### config.mk
export PLATFORM = ihp-sg13g2
export DESIGN_NAME = ctrl_unit_pipe_flat
export DESIGN_NICKNAME = d
export VERILOG_FILES = /design/src/rtl/ctrl_unit_pipe_pkg.sv /design/src/rtl/ctrl_unit_pipe_if.sv /design/src/rtl/ctrl_unit_pipe_cond_check.sv /design/src/rtl/ctrl_unit_pipe.sv /design/src/flat_wrapper.sv
export SDC_FILE = /design/constraint.sdc
export NUM_CORES = 1
export LEC_CHECK = 0
export ABC_AREA = 1
export BUFFER_PORTS_ARGS = -buffer_cell sg13g2_buf_2
export CAP_MARGIN = 20
export CORE_ASPECT_RATIO = 0.9
export CORE_MARGIN = 25
export CORE_UTILIZATION = 49
export DETAILED_ROUTE_END_ITERATION = 10
export HOLD_SLACK_MARGIN = 0.08
export PLACE_DENSITY = 0.77
export SLEW_MARGIN = 20
export SYNTH_ARGS = -nofsm -noshare
export SYNTH_HDL_FRONTEND = slang
export SYNTH_SLANG_ARGS = --single-unit
### constraint.sdc
create_clock -name clk -period 1.5 [get_ports clk]
set_input_delay 0.15 -clock clk [delete_from_list [all_inputs] [get_ports clk]]
set_output_delay 0.15 -clock clk [all_outputs]
set_load 0.02 [all_outputs]
### src/rtl/ctrl_unit_pipe_pkg.sv
// Shared encodings, control-word types and the instruction decode table
// for the pipelined ID-stage control unit.
package ctrl_unit_pipe_pkg;

    localparam logic [1:0] MODE_ALU = 2'b00;
    localparam logic [1:0] MODE_MEM = 2'b01;
    localparam logic [1:0] MODE_BR  = 2'b10;
    localparam logic [1:0] MODE_MUL = 2'b11;

    localparam logic [3:0] OP_AND  = 4'b0000;
    localparam logic [3:0] OP_EOR  = 4'b0001;
    localparam logic [3:0] OP_SUB  = 4'b0010;
    localparam logic [3:0] OP_ADD  = 4'b0100;
    localparam logic [3:0] OP_ADC  = 4'b0101;
    localparam logic [3:0] OP_SBC  = 4'b0110;
    localparam logic [3:0] OP_TST  = 4'b1000;
    localparam logic [3:0] OP_CMP  = 4'b1010;
    localparam logic [3:0] OP_ORR  = 4'b1100;
    localparam logic [3:0] OP_MOV  = 4'b1101;
    localparam logic [3:0] OP_MVN  = 4'b1111;
    localparam logic [3:0] OP_LDST = 4'b0100;
    localparam logic [3:0] OP_MUL  = 4'b0000;

    localparam logic [3:0] CMD_MOV = 4'b0001;
    localparam logic [3:0] CMD_ADD = 4'b0010;
    localparam logic [3:0] CMD_ADC = 4'b0011;
    localparam logic [3:0] CMD_SUB = 4'b0100;
    localparam logic [3:0] CMD_SBC = 4'b0101;
    localparam logic [3:0] CMD_AND = 4'b0110;
    localparam logic [3:0] CMD_ORR = 4'b0111;
    localparam logic [3:0] CMD_EOR = 4'b1000;
    localparam logic [3:0] CMD_MVN = 4'b1001;
    localparam logic [3:0] CMD_MUL = 4'b1010;

    localparam logic [3:0] COND_EQ = 4'b0000;
    localparam logic [3:0] COND_NE = 4'b0001;
    localparam logic [3:0] COND_CS = 4'b0010;
    localparam logic [3:0] COND_CC = 4'b0011;
    localparam logic [3:0] COND_MI = 4'b0100;
    localparam logic [3:0] COND_PL = 4'b0101;
    localparam logic [3:0] COND_VS = 4'b0110;
    localparam logic [3:0] COND_VC = 4'b0111;
    localparam logic [3:0] COND_HI = 4'b1000;
    localparam logic [3:0] COND_LS = 4'b1001;
    localparam logic [3:0] COND_GE = 4'b1010;
    localparam logic [3:0] COND_LT = 4'b1011;
    localparam logic [3:0] COND_GT = 4'b1100;
    localparam logic [3:0] COND_LE = 4'b1101;
    localparam logic [3:0] COND_AL = 4'b1110;
    localparam logic [3:0] COND_NV = 4'b1111;

    typedef struct packed {
        logic       b;
        logic       s;
        logic [3:0] cmd;
        logic       wb;
        logic       mr;
        logic       mw;
    } ctrl_word_t;

    typedef struct packed {
        ctrl_word_t cw;
        logic       illegal;
        logic       is_mul;
    } decode_t;

    typedef enum logic {
        ST_RUN = 1'b0,
        ST_MUL = 1'b1
    } state_e;

    function automatic decode_t decode(input logic [1:0] mode, input logic [3:0] opcode,
                                       input logic s);
        decode_t d;
        d = '0;
        case (mode)
            MODE_ALU: begin
                d.cw.wb = 1'b1;
                d.cw.s  = s;
                case (opcode)
                    OP_MOV:  d.cw.cmd = CMD_MOV;
                    OP_MVN:  d.cw.cmd = CMD_MVN;
                    OP_ADD:  d.cw.cmd = CMD_ADD;
                    OP_ADC:  d.cw.cmd = CMD_ADC;
                    OP_SUB:  d.cw.cmd = CMD_SUB;
                    OP_SBC:  d.cw.cmd = CMD_SBC;
                    OP_AND:  d.cw.cmd = CMD_AND;
                    OP_ORR:  d.cw.cmd = CMD_ORR;
                    OP_EOR:  d.cw.cmd = CMD_EOR;
                    OP_CMP: begin
                        d.cw.cmd = CMD_SUB;
                        d.cw.s   = 1'b1;
                        d.cw.wb  = 1'b0;
                    end
                    OP_TST: begin
                        d.cw.cmd = CMD_AND;
                        d.cw.s   = 1'b1;
                        d.cw.wb  = 1'b0;
                    end
                    default: d.illegal = 1'b1;
                endcase
            end
            MODE_MEM: begin
                if (opcode == OP_LDST) begin
                    d.cw.cmd = CMD_ADD;
                    d.cw.wb  = s;
                    d.cw.mr  = s;
                    d.cw.mw  = ~s;
                end else begin
                    d.illegal = 1'b1;
                end
            end
            MODE_BR: d.cw.b = 1'b1;
            MODE_MUL: begin
                if (opcode == OP_MUL) begin
                    d.cw.cmd = CMD_MUL;
                    d.cw.wb  = 1'b1;
                    d.cw.s   = s;
                    d.is_mul = 1'b1;
                end else begin
                    d.illegal = 1'b1;
                end
            end
            default: d.illegal = 1'b1;
        endcase
        // An undefined encoding must never leak partial control bits
        d.cw = d.illegal ? ctrl_word_t'('0) : d.cw;
        return d;
    endfunction

endpackage

### src/rtl/ctrl_unit_pipe_if.sv
// Decode request / ID-EX control-word bundle between the issuing logic and the control unit.
interface ctrl_unit_pipe_if #(
    parameter int CMD_W = 4,
    parameter int CNT_W = 16
);
    logic             in_valid;
    logic             in_ready;
    logic [1:0]       mode;
    logic [3:0]       opcode;
    logic             s;
    logic [3:0]       cond;
    logic [3:0]       nzcv;
    logic             stall;
    logic             flush;
    logic             out_valid;
    logic             b_out;
    logic             s_out;
    logic [CMD_W-1:0] exe_cmd;
    logic             wb_en;
    logic             mem_r_en;
    logic             mem_w_en;
    logic             ex_last;
    logic             illegal;
    logic [CNT_W-1:0] squash_cnt;

    modport master (
        output in_valid, mode, opcode, s, cond, nzcv, stall, flush,
        input  in_ready, out_valid, b_out, s_out, exe_cmd, wb_en, mem_r_en, mem_w_en,
               ex_last, illegal, squash_cnt
    );

    modport slave (
        input  in_valid, mode, opcode, s, cond, nzcv, stall, flush,
        output in_ready, out_valid, b_out, s_out, exe_cmd, wb_en, mem_r_en, mem_w_en,
               ex_last, illegal, squash_cnt
    );
endinterface

### src/rtl/ctrl_unit_pipe_cond_check.sv
// Combinational ARM-style condition evaluation against the {N,Z,C,V} flags.
module ctrl_unit_pipe_cond_check
    import ctrl_unit_pipe_pkg::*;
(
    input  logic [3:0] cond,
    input  logic [3:0] nzcv,
    output logic       pass
);
    logic n_s, z_s, c_s, v_s;

    assign {n_s, z_s, c_s, v_s} = nzcv;

    // Select the flag predicate named by the condition field
    always_comb begin
        pass = 1'b0;
        case (cond)
            COND_EQ: pass = z_s;
            COND_NE: pass = ~z_s;
            COND_CS: pass = c_s;
            COND_CC: pass = ~c_s;
            COND_MI: pass = n_s;
            COND_PL: pass = ~n_s;
            COND_VS: pass = v_s;
            COND_VC: pass = ~v_s;
            COND_HI: pass = c_s & ~z_s;
            COND_LS: pass = ~c_s | z_s;
            COND_GE: pass = (n_s == v_s);
            COND_LT: pass = (n_s != v_s);
            COND_GT: pass = ~z_s & (n_s == v_s);
            COND_LE: pass = z_s | (n_s != v_s);
            COND_AL: pass = 1'b1;
            COND_NV: pass = 1'b0;
            default: pass = 1'b0;
        endcase
    end
endmodule

### src/rtl/ctrl_unit_pipe.sv
// ID-stage control decoder with condition gating, registered ID/EX output stage
// (valid/ready, stall, flush) and multi-cycle MUL sequencing.
module ctrl_unit_pipe
    import ctrl_unit_pipe_pkg::*;
#(
    parameter int CMD_W      = 4,
    parameter int MUL_CYCLES = 3,
    parameter int CNT_W      = 16
) (
    input  logic             clk,
    input  logic             rst_n,
    ctrl_unit_pipe_if.slave  bus
);
    localparam int              MCW       = (MUL_CYCLES > 1) ? $clog2(MUL_CYCLES) : 1;
    localparam logic [MCW-1:0]  MUL_LOAD  = MCW'(MUL_CYCLES - 1);
    localparam bit              MUL_MULTI = (MUL_CYCLES > 1);

    state_e           state_q, state_d;
    logic [MCW-1:0]   mul_cnt_q, mul_cnt_d;
    logic             out_valid_q, out_valid_d;
    ctrl_word_t       cw_q, cw_d;
    logic             illegal_q, illegal_d;
    logic             ex_last_q, ex_last_d;
    logic [CNT_W-1:0] squash_cnt_q, squash_cnt_d;

    decode_t dec_s;
    logic    pass_s, in_ready_s, accept_s, squash_s, mul_start_s, mul_busy_s;

    ctrl_unit_pipe_cond_check u_cond_check (
        .cond (bus.cond),
        .nzcv (bus.nzcv),
        .pass (pass_s)
    );

    // mul_cnt counts EXE cycles still to follow the current one; at zero the
    // MUL is in its final cycle and the next instruction may be accepted.
    always_comb begin
        dec_s       = decode(bus.mode, bus.opcode, bus.s);
        mul_busy_s  = (state_q == ST_MUL) && (mul_cnt_q != MCW'(0));
        in_ready_s  = rst_n & ~bus.stall &
                      ((state_q == ST_RUN) | ((state_q == ST_MUL) & (mul_cnt_q == MCW'(0))));
        accept_s    = bus.in_valid & in_ready_s;
        squash_s    = accept_s & (dec_s.illegal | ~pass_s);
        mul_start_s = accept_s & ~squash_s & dec_s.is_mul & MUL_MULTI;
    end

    // State and counter registers
    always_ff @(posedge clk or negedge rst_n) begin
        if (!rst_n) begin
            state_q      <= ST_RUN;
            mul_cnt_q    <= MCW'(0);
            out_valid_q  <= 1'b0;
            cw_q         <= '0;
            illegal_q    <= 1'b0;
            ex_last_q    <= 1'b0;
            squash_cnt_q <= {CNT_W{1'b0}};
        end else begin
            state_q      <= state_d;
            mul_cnt_q    <= mul_cnt_d;
            out_valid_q  <= out_valid_d;
            cw_q         <= cw_d;
            illegal_q    <= illegal_d;
            ex_last_q    <= ex_last_d;
            squash_cnt_q <= squash_cnt_d;
        end
    end

    // Next-state: RUN/MUL sequencing
    always_comb begin
        state_d   = state_q;
        mul_cnt_d = mul_cnt_q;
        if (bus.flush) begin
            state_d   = ST_RUN;
            mul_cnt_d = MCW'(0);
        end else if (bus.stall) begin
            state_d   = state_q;
            mul_cnt_d = mul_cnt_q;
        end else if (mul_busy_s) begin
            mul_cnt_d = mul_cnt_q - MCW'(1);
        end else if (mul_start_s) begin
            state_d   = ST_MUL;
            mul_cnt_d = MUL_LOAD;
        end else begin
            state_d   = ST_RUN;
            mul_cnt_d = MCW'(0);
        end
    end

    // Output-stage next values and squash accounting
    always_comb begin
        out_valid_d  = out_valid_q;
        cw_d         = cw_q;
        illegal_d    = illegal_q;
        ex_last_d    = ex_last_q;
        squash_cnt_d = squash_cnt_q;
        if (bus.flush) begin
            out_valid_d = 1'b0;
            cw_d        = '0;
            illegal_d   = 1'b0;
            ex_last_d   = 1'b0;
        end else if (bus.stall) begin
            out_valid_d = out_valid_q;
        end else if (mul_busy_s) begin
            ex_last_d = (mul_cnt_q == MCW'(1));
        end else if (accept_s) begin
            out_valid_d = 1'b1;
            illegal_d   = dec_s.illegal;
            if (squash_s) begin
                cw_d         = '0;
                ex_last_d    = 1'b1;
                squash_cnt_d = (&squash_cnt_q) ? squash_cnt_q : squash_cnt_q + {{(CNT_W-1){1'b0}}, 1'b1};
            end else begin
                cw_d      = dec_s.cw;
                ex_last_d = ~mul_start_s;
            end
        end else begin
            out_valid_d = 1'b0;
            cw_d        = '0;
            illegal_d   = 1'b0;
            ex_last_d   = 1'b0;
        end
    end

    assign bus.in_ready   = in_ready_s;
    assign bus.out_valid  = out_valid_q;
    assign bus.b_out      = cw_q.b;
    assign bus.s_out      = cw_q.s;
    assign bus.exe_cmd    = CMD_W'(cw_q.cmd);
    assign bus.wb_en      = cw_q.wb;
    assign bus.mem_r_en   = cw_q.mr;
    assign bus.mem_w_en   = cw_q.mw;
    assign bus.ex_last    = ex_last_q;
    assign bus.illegal    = illegal_q;
    assign bus.squash_cnt = squash_cnt_q;
endmodule
### src/flat_wrapper.sv
// flat-port wrapper written by rule: the top's interface ports become plain ports
module ctrl_unit_pipe_flat import ctrl_unit_pipe_pkg::*;
#(
    parameter int CMD_W      = 4,
    parameter int MUL_CYCLES = 3,
    parameter int CNT_W      = 16
)
  (clk, rst_n, bus_in_valid, bus_mode, bus_opcode, bus_s, bus_cond, bus_nzcv, bus_stall, bus_flush, bus_in_ready, bus_out_valid, bus_b_out, bus_s_out, bus_exe_cmd, bus_wb_en, bus_mem_r_en, bus_mem_w_en, bus_ex_last, bus_illegal, bus_squash_cnt);
  ctrl_unit_pipe_if #(.CMD_W(CMD_W), .CNT_W(CNT_W)) bus_i ();
  input  logic clk;
  input  logic rst_n;
  input wire logic [$bits(bus_i.in_valid)-1:0] bus_in_valid;
  input wire logic [$bits(bus_i.mode)-1:0] bus_mode;
  input wire logic [$bits(bus_i.opcode)-1:0] bus_opcode;
  input wire logic [$bits(bus_i.s)-1:0] bus_s;
  input wire logic [$bits(bus_i.cond)-1:0] bus_cond;
  input wire logic [$bits(bus_i.nzcv)-1:0] bus_nzcv;
  input wire logic [$bits(bus_i.stall)-1:0] bus_stall;
  input wire logic [$bits(bus_i.flush)-1:0] bus_flush;
  output wire logic [$bits(bus_i.in_ready)-1:0] bus_in_ready;
  output wire logic [$bits(bus_i.out_valid)-1:0] bus_out_valid;
  output wire logic [$bits(bus_i.b_out)-1:0] bus_b_out;
  output wire logic [$bits(bus_i.s_out)-1:0] bus_s_out;
  output wire logic [$bits(bus_i.exe_cmd)-1:0] bus_exe_cmd;
  output wire logic [$bits(bus_i.wb_en)-1:0] bus_wb_en;
  output wire logic [$bits(bus_i.mem_r_en)-1:0] bus_mem_r_en;
  output wire logic [$bits(bus_i.mem_w_en)-1:0] bus_mem_w_en;
  output wire logic [$bits(bus_i.ex_last)-1:0] bus_ex_last;
  output wire logic [$bits(bus_i.illegal)-1:0] bus_illegal;
  output wire logic [$bits(bus_i.squash_cnt)-1:0] bus_squash_cnt;
  assign bus_i.in_valid = bus_in_valid;
  assign bus_i.mode = bus_mode;
  assign bus_i.opcode = bus_opcode;
  assign bus_i.s = bus_s;
  assign bus_i.cond = bus_cond;
  assign bus_i.nzcv = bus_nzcv;
  assign bus_i.stall = bus_stall;
  assign bus_i.flush = bus_flush;
  assign bus_in_ready = bus_i.in_ready;
  assign bus_out_valid = bus_i.out_valid;
  assign bus_b_out = bus_i.b_out;
  assign bus_s_out = bus_i.s_out;
  assign bus_exe_cmd = bus_i.exe_cmd;
  assign bus_wb_en = bus_i.wb_en;
  assign bus_mem_r_en = bus_i.mem_r_en;
  assign bus_mem_w_en = bus_i.mem_w_en;
  assign bus_ex_last = bus_i.ex_last;
  assign bus_illegal = bus_i.illegal;
  assign bus_squash_cnt = bus_i.squash_cnt;
  ctrl_unit_pipe #(.CMD_W(CMD_W), .MUL_CYCLES(MUL_CYCLES), .CNT_W(CNT_W)) u_core (.clk(clk), .rst_n(rst_n), .bus(bus_i));
endmodule
# Word-level counts from Yosys, hierarchy flattened
# Cells that the tools add are included.
# W data, S select, Z words.
# word_totals
ff_bits,31
# op_classes
bitwise_logic,26
reduce_logical,13
n_eq_ne,33
add_sub_neg,2
muxes,43
# ops
operator,count
$mux W9,6
$eq A4 B4 Y1 const B,13
$pmux W4 S9,1
$eq A4 B3 Y1 const B,7
$mux W1,25
$add A16 B1 Y16 const B,1
$pmux W1 S16,1
$reduce_and A16 Y1,1
$pmux W5 S3,1
$not A1 Y1,13
$eq A4 B2 Y1 const B,3
$reduce_or A11 Y1,1
$mux W2,5
$and A1 B1 Y1,9
$eq A4 B1 Y1 const B,2
$logic_not A4 Y1,2
$mux W6,1
$reduce_and A6 Y1,1
$reduce_or A2 Y1,3
$mux W5,1
$eq A2 B1 Y1 const B,2
$eq A2 B2 Y1 const B,2
$logic_not A2 Y1,2
$or A1 B1 Y1,4
10 further kinds,10

# Longest topological paths before layout
# Gate-level depths: netlist of the first run.
# logic_depth
depth_word,15
mapped_depth,15
ltp_nobuf,14

# Modules after synthesis
# A second synthesis of the first run with hierarchy kept.
# unflattened
cells_unflattened,233
hier_area_um2,3273.0
# modules_own_cells
module,area_each_um2,instances,seq_area_each_um2,cells_per_inst
ctrl_unit_pipe,2948.2,1,1518.7,195
ctrl_unit_pipe_cond_check,324.8,1,0.0,38

# Least setup slack after synthesis of the first run
# OpenSTA, ideal clock, no wires.
# synth_path
path_kind,reg-to-reg
startpoint,register u_core.squash_cnt_q[0] (netlist: u_core.bus.squash_cnt[0])
endpoint,register u_core.squash_cnt_q[12] (netlist: u_core.bus.squash_cnt[12])
slack_ns,-0.038
path_stages_with_launch,12
path_buffers,1
arrival_ns,1.420
t_required_ns,1.382
path_cell_list,dfrbpq_1 > nand2_2 > nor3_2 > nand4_1 > nor3_2 > nand3_1 > nor3_2 > nand3_1 > buf_4 > nand2_1 > nand2_2 > nand2_2
# synth_between
elab_chain_len,3
elab_cells_between_ends,4
# synth_rtl
element,line,text
"start, declared",ctrl_unit_pipe.sv:24,"logic [CNT_W-1:0] squash_cnt_q, squash_cnt_d;"
"start signal, assigned",ctrl_unit_pipe.sv:56,squash_cnt_q <= {CNT_W{1'b0}};
"start signal, assigned",ctrl_unit_pipe.sv:64,squash_cnt_q <= squash_cnt_d;
"parallel branches: the longest is 3 deep, another holds $add A16 B1 Y16",-,
# Parallel ways; which one is timed is not known.
# A chain may end at the register's enable or synchronous reset.

# Worst setup path after layout of the first run
# layout_path
startpoint,register u_core.squash_cnt_q[1] (netlist: u_core.bus.squash_cnt[1])
endpoint,register u_core.squash_cnt_q[1] (netlist: u_core.bus.squash_cnt[1])
# Same word-level chain as after synthesis.

==> results of run 1 <==
==> repair_timing <==
action / 4_1_cts / 5_1_grt
hold endpoints to repair: 0 / 0
resized for setup: 3 / 15
endpoints found under the setup margin: 11 / 17
hold buffers: 0 / 0
gates cloned: 0 / 0
setup buffers: 2 / 7
pin swaps: 0 / 5
==> final cells by class <==
cell class	count	area, sq um	share of cell area
multi-input combinational	189	1720	0.399
sequential	31	1520	0.353
timing repair buffer	79	686	0.159
inverter	38	209	0.0483
clock buffer	15	174	0.0403
clock inverter	1	5.44	0.00126
==> flip-flops by register name, indices dropped and copies added, names as in the netlist <==
register and count:
u_core.bus.b_out 1, u_core.bus.ex_last 1, u_core.bus.exe_cmd 4, u_core.bus.illegal 1, u_core.bus.mem_r_en 1, u_core.bus.mem_w_en 1
u_core.bus.out_valid 1, u_core.bus.s_out 1, u_core.bus.squash_cnt 16, u_core.bus.wb_en 1, u_core.mul_cnt_q 2, u_core.state_q 1
==> cells by family after synthesis <==
| kind of cell | after synthesis |
|---|---|
| simple gates | 149 |
| compound gates | 34 |
| buf+inv | 41 |
| xor+xnor | 6 |
| flops | 31 |
==> power groups by stage <==
stage | clock [uW] | sequential [uW] | combinational (uW)
after floorplan | 0 | 1230 | 101
after global placement | 0 | 1200 | 242
after detailed placement | 0 | 1200 | 250
after CTS | 482 | 1180 | 252
after global routing | 523 | 1190 | 298
final | 477 | 1190 | 265
==> cells in the final DEF (no fill, tap or decap), drive strengths merged <==
master	netlist	layout
nand4	3	3
nand3	24	24
nand2b	3	3
a221oi	4	4
xnor2	2	2
nor2	22	22
nand3b	1	1
xor2	4	4
and3	2	2
a21oi	5	5
a21o	1	1
o21ai	18	18
buf	3	94
dfrbpq	31	31
and2	1	1
nand2	78	78
a22oi	6	6
nor3	8	8
inv	38	39
nor2b	7	7
==> routing by layer <==
layer   up-vias  part of all wire  wire (microns)  global-route usage
Metal2      875              0.53            4010               0.150
Metal3       32              0.45            3350              0.0911
Metal1     1046                 -               -                   -
Metal5        -                 0               0                   0
Metal4        0             0.019             141                   0
==> critical path, cell delays in order (launching register included) <==
cell      delay [ps]
dfrbpq_2         190
nand2_2           80
nor3_2           120
nand4_1          200
nor3_2           150
nand3_1          130
nor3_2           130
nand3_1          120
buf_2            130
nand2_2          100
nand2_2           70
nand2_2           30
==> stage by stage <==
stage / power [uW] / hold WS [ps]
floorplan: 1330 / 232
finish: 1930 / 102
CTS: 1920 / 92.3
detailed placement: 1450 / 285
global placement: 1440 / 279
global route: 2010 / 84.5
==> path summary, 6_finish.rpt <==
path | slack (ps) | to | from
max reg2reg | -60 | u_core.bus.squash_cnt[1]$_DFFE_PN0P_ | u_core.bus.squash_cnt[1]$_DFFE_PN0P_
min in group asynchronous | 120 | u_core.bus.squash_cnt[10]$_DFFE_PN0P_ | rst_n
min | 100 | u_core.bus.mem_w_en$_DFFE_PN0P_ | bus_s
min reg2reg | 290 | u_core.bus.mem_r_en$_DFFE_PN0P_ | u_core.bus.mem_r_en$_DFFE_PN0P_
max | -60 | u_core.bus.squash_cnt[1]$_DFFE_PN0P_ | u_core.bus.squash_cnt[1]$_DFFE_PN0P_
max in group asynchronous | 680 | u_core.bus.mem_r_en$_DFFE_PN0P_ | rst_n
==> results_dict.tcl, run 1 <==
set metrics [dict create \
    max_freq_mhz 642 \
    hpwl_microns 5870 \
    antenna_found_initial 0 \
    vdd_drop_max_mv 3.83 \
    leakage_uw 0.162 \
    die_area_sq_um 17900 \
    seqPwrFrac 0.615 \
    fin_crit_sh 1.04 \
    criticalPathCategory "reg -> reg" \
    crit_fanout 7 \
    outcome "finished, violations left" \
    tns_ps -630 \
    netSwitchingPower_uw 386 \
    maxSlewViolCount 0 \
    yosys-top-cells-count "68 x nand2_1, 38 x inv_1, 31 x dfrbpq_1, 24 x nand3_1, 22 x nor2_1" \
    synth_xor_area_frac 0.0253 \
    nFillCells 374 \
    gp_congestion 0.509 \
    die_x_microns 138 \
    grt_pass1_wl_microns 11700 \
    ys_ff_latch 31 \
    wire_per_inst_microns 21.3 \
    synthesis.nets 281 \
    synth-compound-area-share 0.100 \
    hold_path_class "in -> reg" \
    antennaDiodeCount 0 \
    die_y_microns 129 \
    drv_fanout 0 \
    seq_area_frac_synth 0.441 \
    finalNetCount 368 \
    cts_inserted_buffers 9 \
    switching_share 0.200 \
    syn_avg_cell_area_sq_um 13.2 \
    synth_top_area_frac 0.441 \
    via_count 1953 \
    synthCells 261 \
    tightest_slew_ps 260 \
    grtUsageTotal 0.0583 \
    first_global_vias 1992 \
    wl_microns 7510 \
    clock_latency_ps 220 \
    drt_pre_antenna_iters 4 \
    finalSetupViolCount 13 \
    clockRootBuffer "buf_4" \
    violations "setup timing" \
    std_cell_rows 20 \
    p_int_uw 1540 \
    combPwrFrac 0.138 \
    synth_area_sq_um 3440 \
    dp_cells 328 \
    arrival_ps 1660 \
    grt_max_degree 9 \
    fin_util 0.651 \
    synth_most_common_cell "nand2_1" \
    crit_path_start_kind "flop" \
    power_density_nw_per_um2 446 \
    coreArea_sq_um 6640 \
    synthFlopType "dfrbpq_1" \
    yosysWarnings 1 \
    synth-simple-area-share 0.362 \
    muxShareOfSynthArea 0 \
    initial_utilization 0.518 \
    finalNonFillerCells 353 \
    rr_worst_depth 11 \
    portBuffers 48 \
    dpl_worst_slack_ps -14.0 \
    clockPowerShare 0.248 \
    yosys-top-cells-area "dfrbpq_1 44%, nand2_1 14%, nand3_1 6.3%, inv_1 6.0%, o21ai_1 4.7%" \
    ys_types 23 \
    fin_ws_ps -56.4 \
    dpl_cell_area_sq_um 4010 \
    cp.required_ps 1600 \
    design_area_sq_um 4320 \
    grt_setup_unrepaired "true" \
    end_kind "flop" \
    areaGrowthSynthToFinish_pct 25.6 \
    drc_errors 0 \
    io-pin-count 49 \
    grt-ovfl-total 0 \
    period_needed_ps 1560 \
    drtIter0Drc 60 \
    clk_pin_slew_ps 40 \
    relSlewSlack 0.896 \
    yosys.area.top_type "dfrbpq_1" \
    cts_tree "done" \
    drive_above_1_share 0.269 \
    fin_skew_ps 4.84 \
    finalHoldViolations 0 \
    drv_cap 0 \
    cts_num_sinks 31 \
    viasPerCell 5.53 \
    clockBufferDepth 2 \
    drtAntennaViolNets 0 \
    h-tree-depth 3 \
    nWellTaps 0 \
    synth_comb_area_leader "simple AND/OR/NAND/NOR gates" \
    min_path_cells 2 \
]
Power figures use the tool's default switching activity.
==> inputs of run 2 (changes only) <==
--- a/config.mk
+++ b/config.mk
@@ -11,9 +11,10 @@
 export CORE_ASPECT_RATIO = 0.9
 export CORE_MARGIN = 25
 export CORE_UTILIZATION = 49
+export CTS_CLUSTER_DIAMETER = 80
 export DETAILED_ROUTE_END_ITERATION = 10
 export HOLD_SLACK_MARGIN = 0.08
-export PLACE_DENSITY = 0.77
+export PLACE_DENSITY = 0.73
 export SLEW_MARGIN = 20
 export SYNTH_ARGS = -nofsm -noshare
 export SYNTH_HDL_FRONTEND = slang
==> run 2 against run 1 <==
The flow now finishes without violations. Power hardly changed. Largest cell class unchanged. Wire length fell by 6.4%. Highest routed layer unchanged. Setup slack gained 140 ps. Sequential cell count unchanged. Largest power group unchanged.
==> results_dict.tcl, run 2 (synthesis results as in run 1) <==
set metrics [dict create \
    outcome "completed" \
    tns_ps 0 \
    period_needed_ps 1420 \
    die_x_microns 138 \
    clock_latency_ps 220 \
    final_common_cell "nand2_1" \
    dp_cells 326 \
    antenna_found_initial 0 \
    grt_pass1_wl_microns 11100 \
    io-pin-count 49 \
    vdd_drop_max_mv 3.37 \
    worstPathCellList "nand2_2 -> nor3_2 -> nand4_1 -> nor3_2 -> nand3_1 -> nor3_2 -> nand3_1 -> buf_4 -> nand2_2 -> nand2_2 -> nand2_2" \
    slowest_delay_ps 190 \
    std_cell_rows 20 \
    cts_inserted_buffers 9 \
    clockRootBuffer "buf_4" \
    end_kind "flop" \
    path_buf_inv 1 \
    cts_tree "done" \
    leakage_uw 0.161 \
    crit_path_start_kind "flop" \
    clk_pin_slew_ps 40 \
    cp_top_family "simple AND/OR/NAND/NOR gates" \
    relSlewSlack 0.893 \
    drive_above_1_share 0.270 \
    crit_path_top_delay_cell "dfrbpq_2" \
    tightest_slew_ps 267 \
    drv_fanout 0 \
    coreArea_sq_um 6640 \
    nFillCells 373 \
    clockBufferDepth 2 \
    rrSetupSlack_ps 80 \
    first_global_vias 1901 \
    hold_path_class "in -> reg" \
    worst_path_most_repeated_cell "nand2_2" \
    wl_microns 7030 \
    grtUsageTotal 0.0545 \
    finalHoldViolations 0 \
    fin_hold_ws_ps 133 \
    viasPerCell 5.36 \
    die_y_microns 129 \
    drc_errors 0 \
    fin_skew_ps 6.59 \
    worstHoldStart "bus_stall" \
    fin_crit_sh 0.944 \
    initial_utilization 0.518 \
    crit_cells 11 \
    grt-ovfl-total 0 \
    cp.required_ps 1600 \
    grt_setup_unrepaired "true" \
    wire_per_inst_microns 20.0 \
    layout_common_cells "56 x nand2_1, 50 x buf_2, 37 x inv_1" \
    drt_pre_antenna_iters 4 \
    min_path_cells 3 \
    whs_endpoint "u_core.mul_cnt_q[0]$_DFFE_PN0P_" \
    hpwl_microns 5520 \
    h-tree-depth 3 \
    die_area_sq_um 17900 \
    finalNetCount 367 \
    rr_worst_depth 11 \
    finalSetupViolCount 0 \
    criticalPathCategory "reg -> reg" \
    power_uw 1930 \
    drtIter0Drc 86 \
    portBuffers 48 \
    maxSlewViolCount 0 \
    power_density_nw_per_um2 446 \
    timing.rr.start "u_core.bus.squash_cnt[1]$_DFFE_PN0P_" \
    r2r_end "u_core.bus.squash_cnt[0]$_DFFE_PN0P_" \
    crit_fanout 7 \
    finalNonFillerCells 352 \
    max_freq_mhz 706 \
    largest_reg_flops 16 \
    grt_max_degree 9 \
    arrival_ps 1510 \
    cts_num_sinks 31 \
    drtAntennaViolNets 0 \
    drv_cap 0 \
    via_count 1886 \
    nWellTaps 0 \
    antennaDiodeCount 0 \
    areaGrowthSynthToFinish_pct 25.8 \
    gp_congestion 0.496 \
]
## run 2: changes by cell type in the layout (fill, tap and decap cells not counted), sizes merged
cell         change
dlygate4sd3      +1
buf              -2
## run 2: layout make-up
class / count / area [sq um] / area share
sequential: 31 / 1530 / 0.353
inverter: 38 / 210 / 0.0486
multi-input combinational: 189 / 1730 / 0.400
timing repair buffer: 78 / 680 / 0.157
clock inverter: 1 / 5.44 / 0.00126
clock buffer: 15 / 174 / 0.0403
## run 2: repair_timing
| item | in CTS | in global routing |
|---|---|---|
| hold endpoints to repair | 0 | 1 |
| hold buffers | 0 | 1 |
| resized for setup | 0 | 21 |
| setup buffers | 5 | 4 |
| setup endpoints to repair | 6 | 16 |
| pin swaps | 4 | 5 |
## run 2: power by group
group          switching, uW  internal, uW
Combinational            155           109
Clock                    206           266
Sequential              18.3          1170
## run 2: metrics by stage
step / cell area [sq um] / setup WS, ps / util
finish: 4330 / 83.8 / 0.652
global placement: 4000 / 68.7 / 0.602
detailed placement: 4000 / -13.6 / 0.602
global route: 4330 / -61.6 / 0.652
CTS: 4220 / 8.09 / 0.635
floorplan: 3440 / -15.0 / -
## run 2: worst max path at each step
| stage | slack [ps] | startpoint | to |
|---|---|---|---|
| detailed placement | -10 | u_core.bus.squash_cnt[1]$_DFFE_PN0P_ | u_core.bus.squash_cnt[0]$_DFFE_PN0P_ |
| global placement | 70 | bus_opcode[1] | u_core.bus.exe_cmd[3]$_DFFE_PN0P_ |
| CTS | 8 | u_core.bus.squash_cnt[2]$_DFFE_PN0P_ | u_core.bus.squash_cnt[0]$_DFFE_PN0P_ |
| floorplan | -10 | u_core.bus.squash_cnt[0]$_DFFE_PN0P_ | u_core.bus.squash_cnt[12]$_DFFE_PN0P_ |
| global route | -60 | u_core.bus.squash_cnt[2]$_DFFE_PN0P_ | u_core.bus.squash_cnt[0]$_DFFE_PN0P_ |
| finish | 80 | u_core.bus.squash_cnt[1]$_DFFE_PN0P_ | u_core.bus.squash_cnt[0]$_DFFE_PN0P_ |
## run 2: metal layers
metal   vias up  global-route usage  wire, microns
Metal5        -                   0              0
Metal4        0                   0             71
Metal3       17              0.0855           3110
Metal2      823               0.140           3850
Metal1     1046                   -              -
## run 2: tightest hold or removal path, cell delays in order
cell and delay, ps:
buf_2 60, xor2_1 70, nor2_1 40
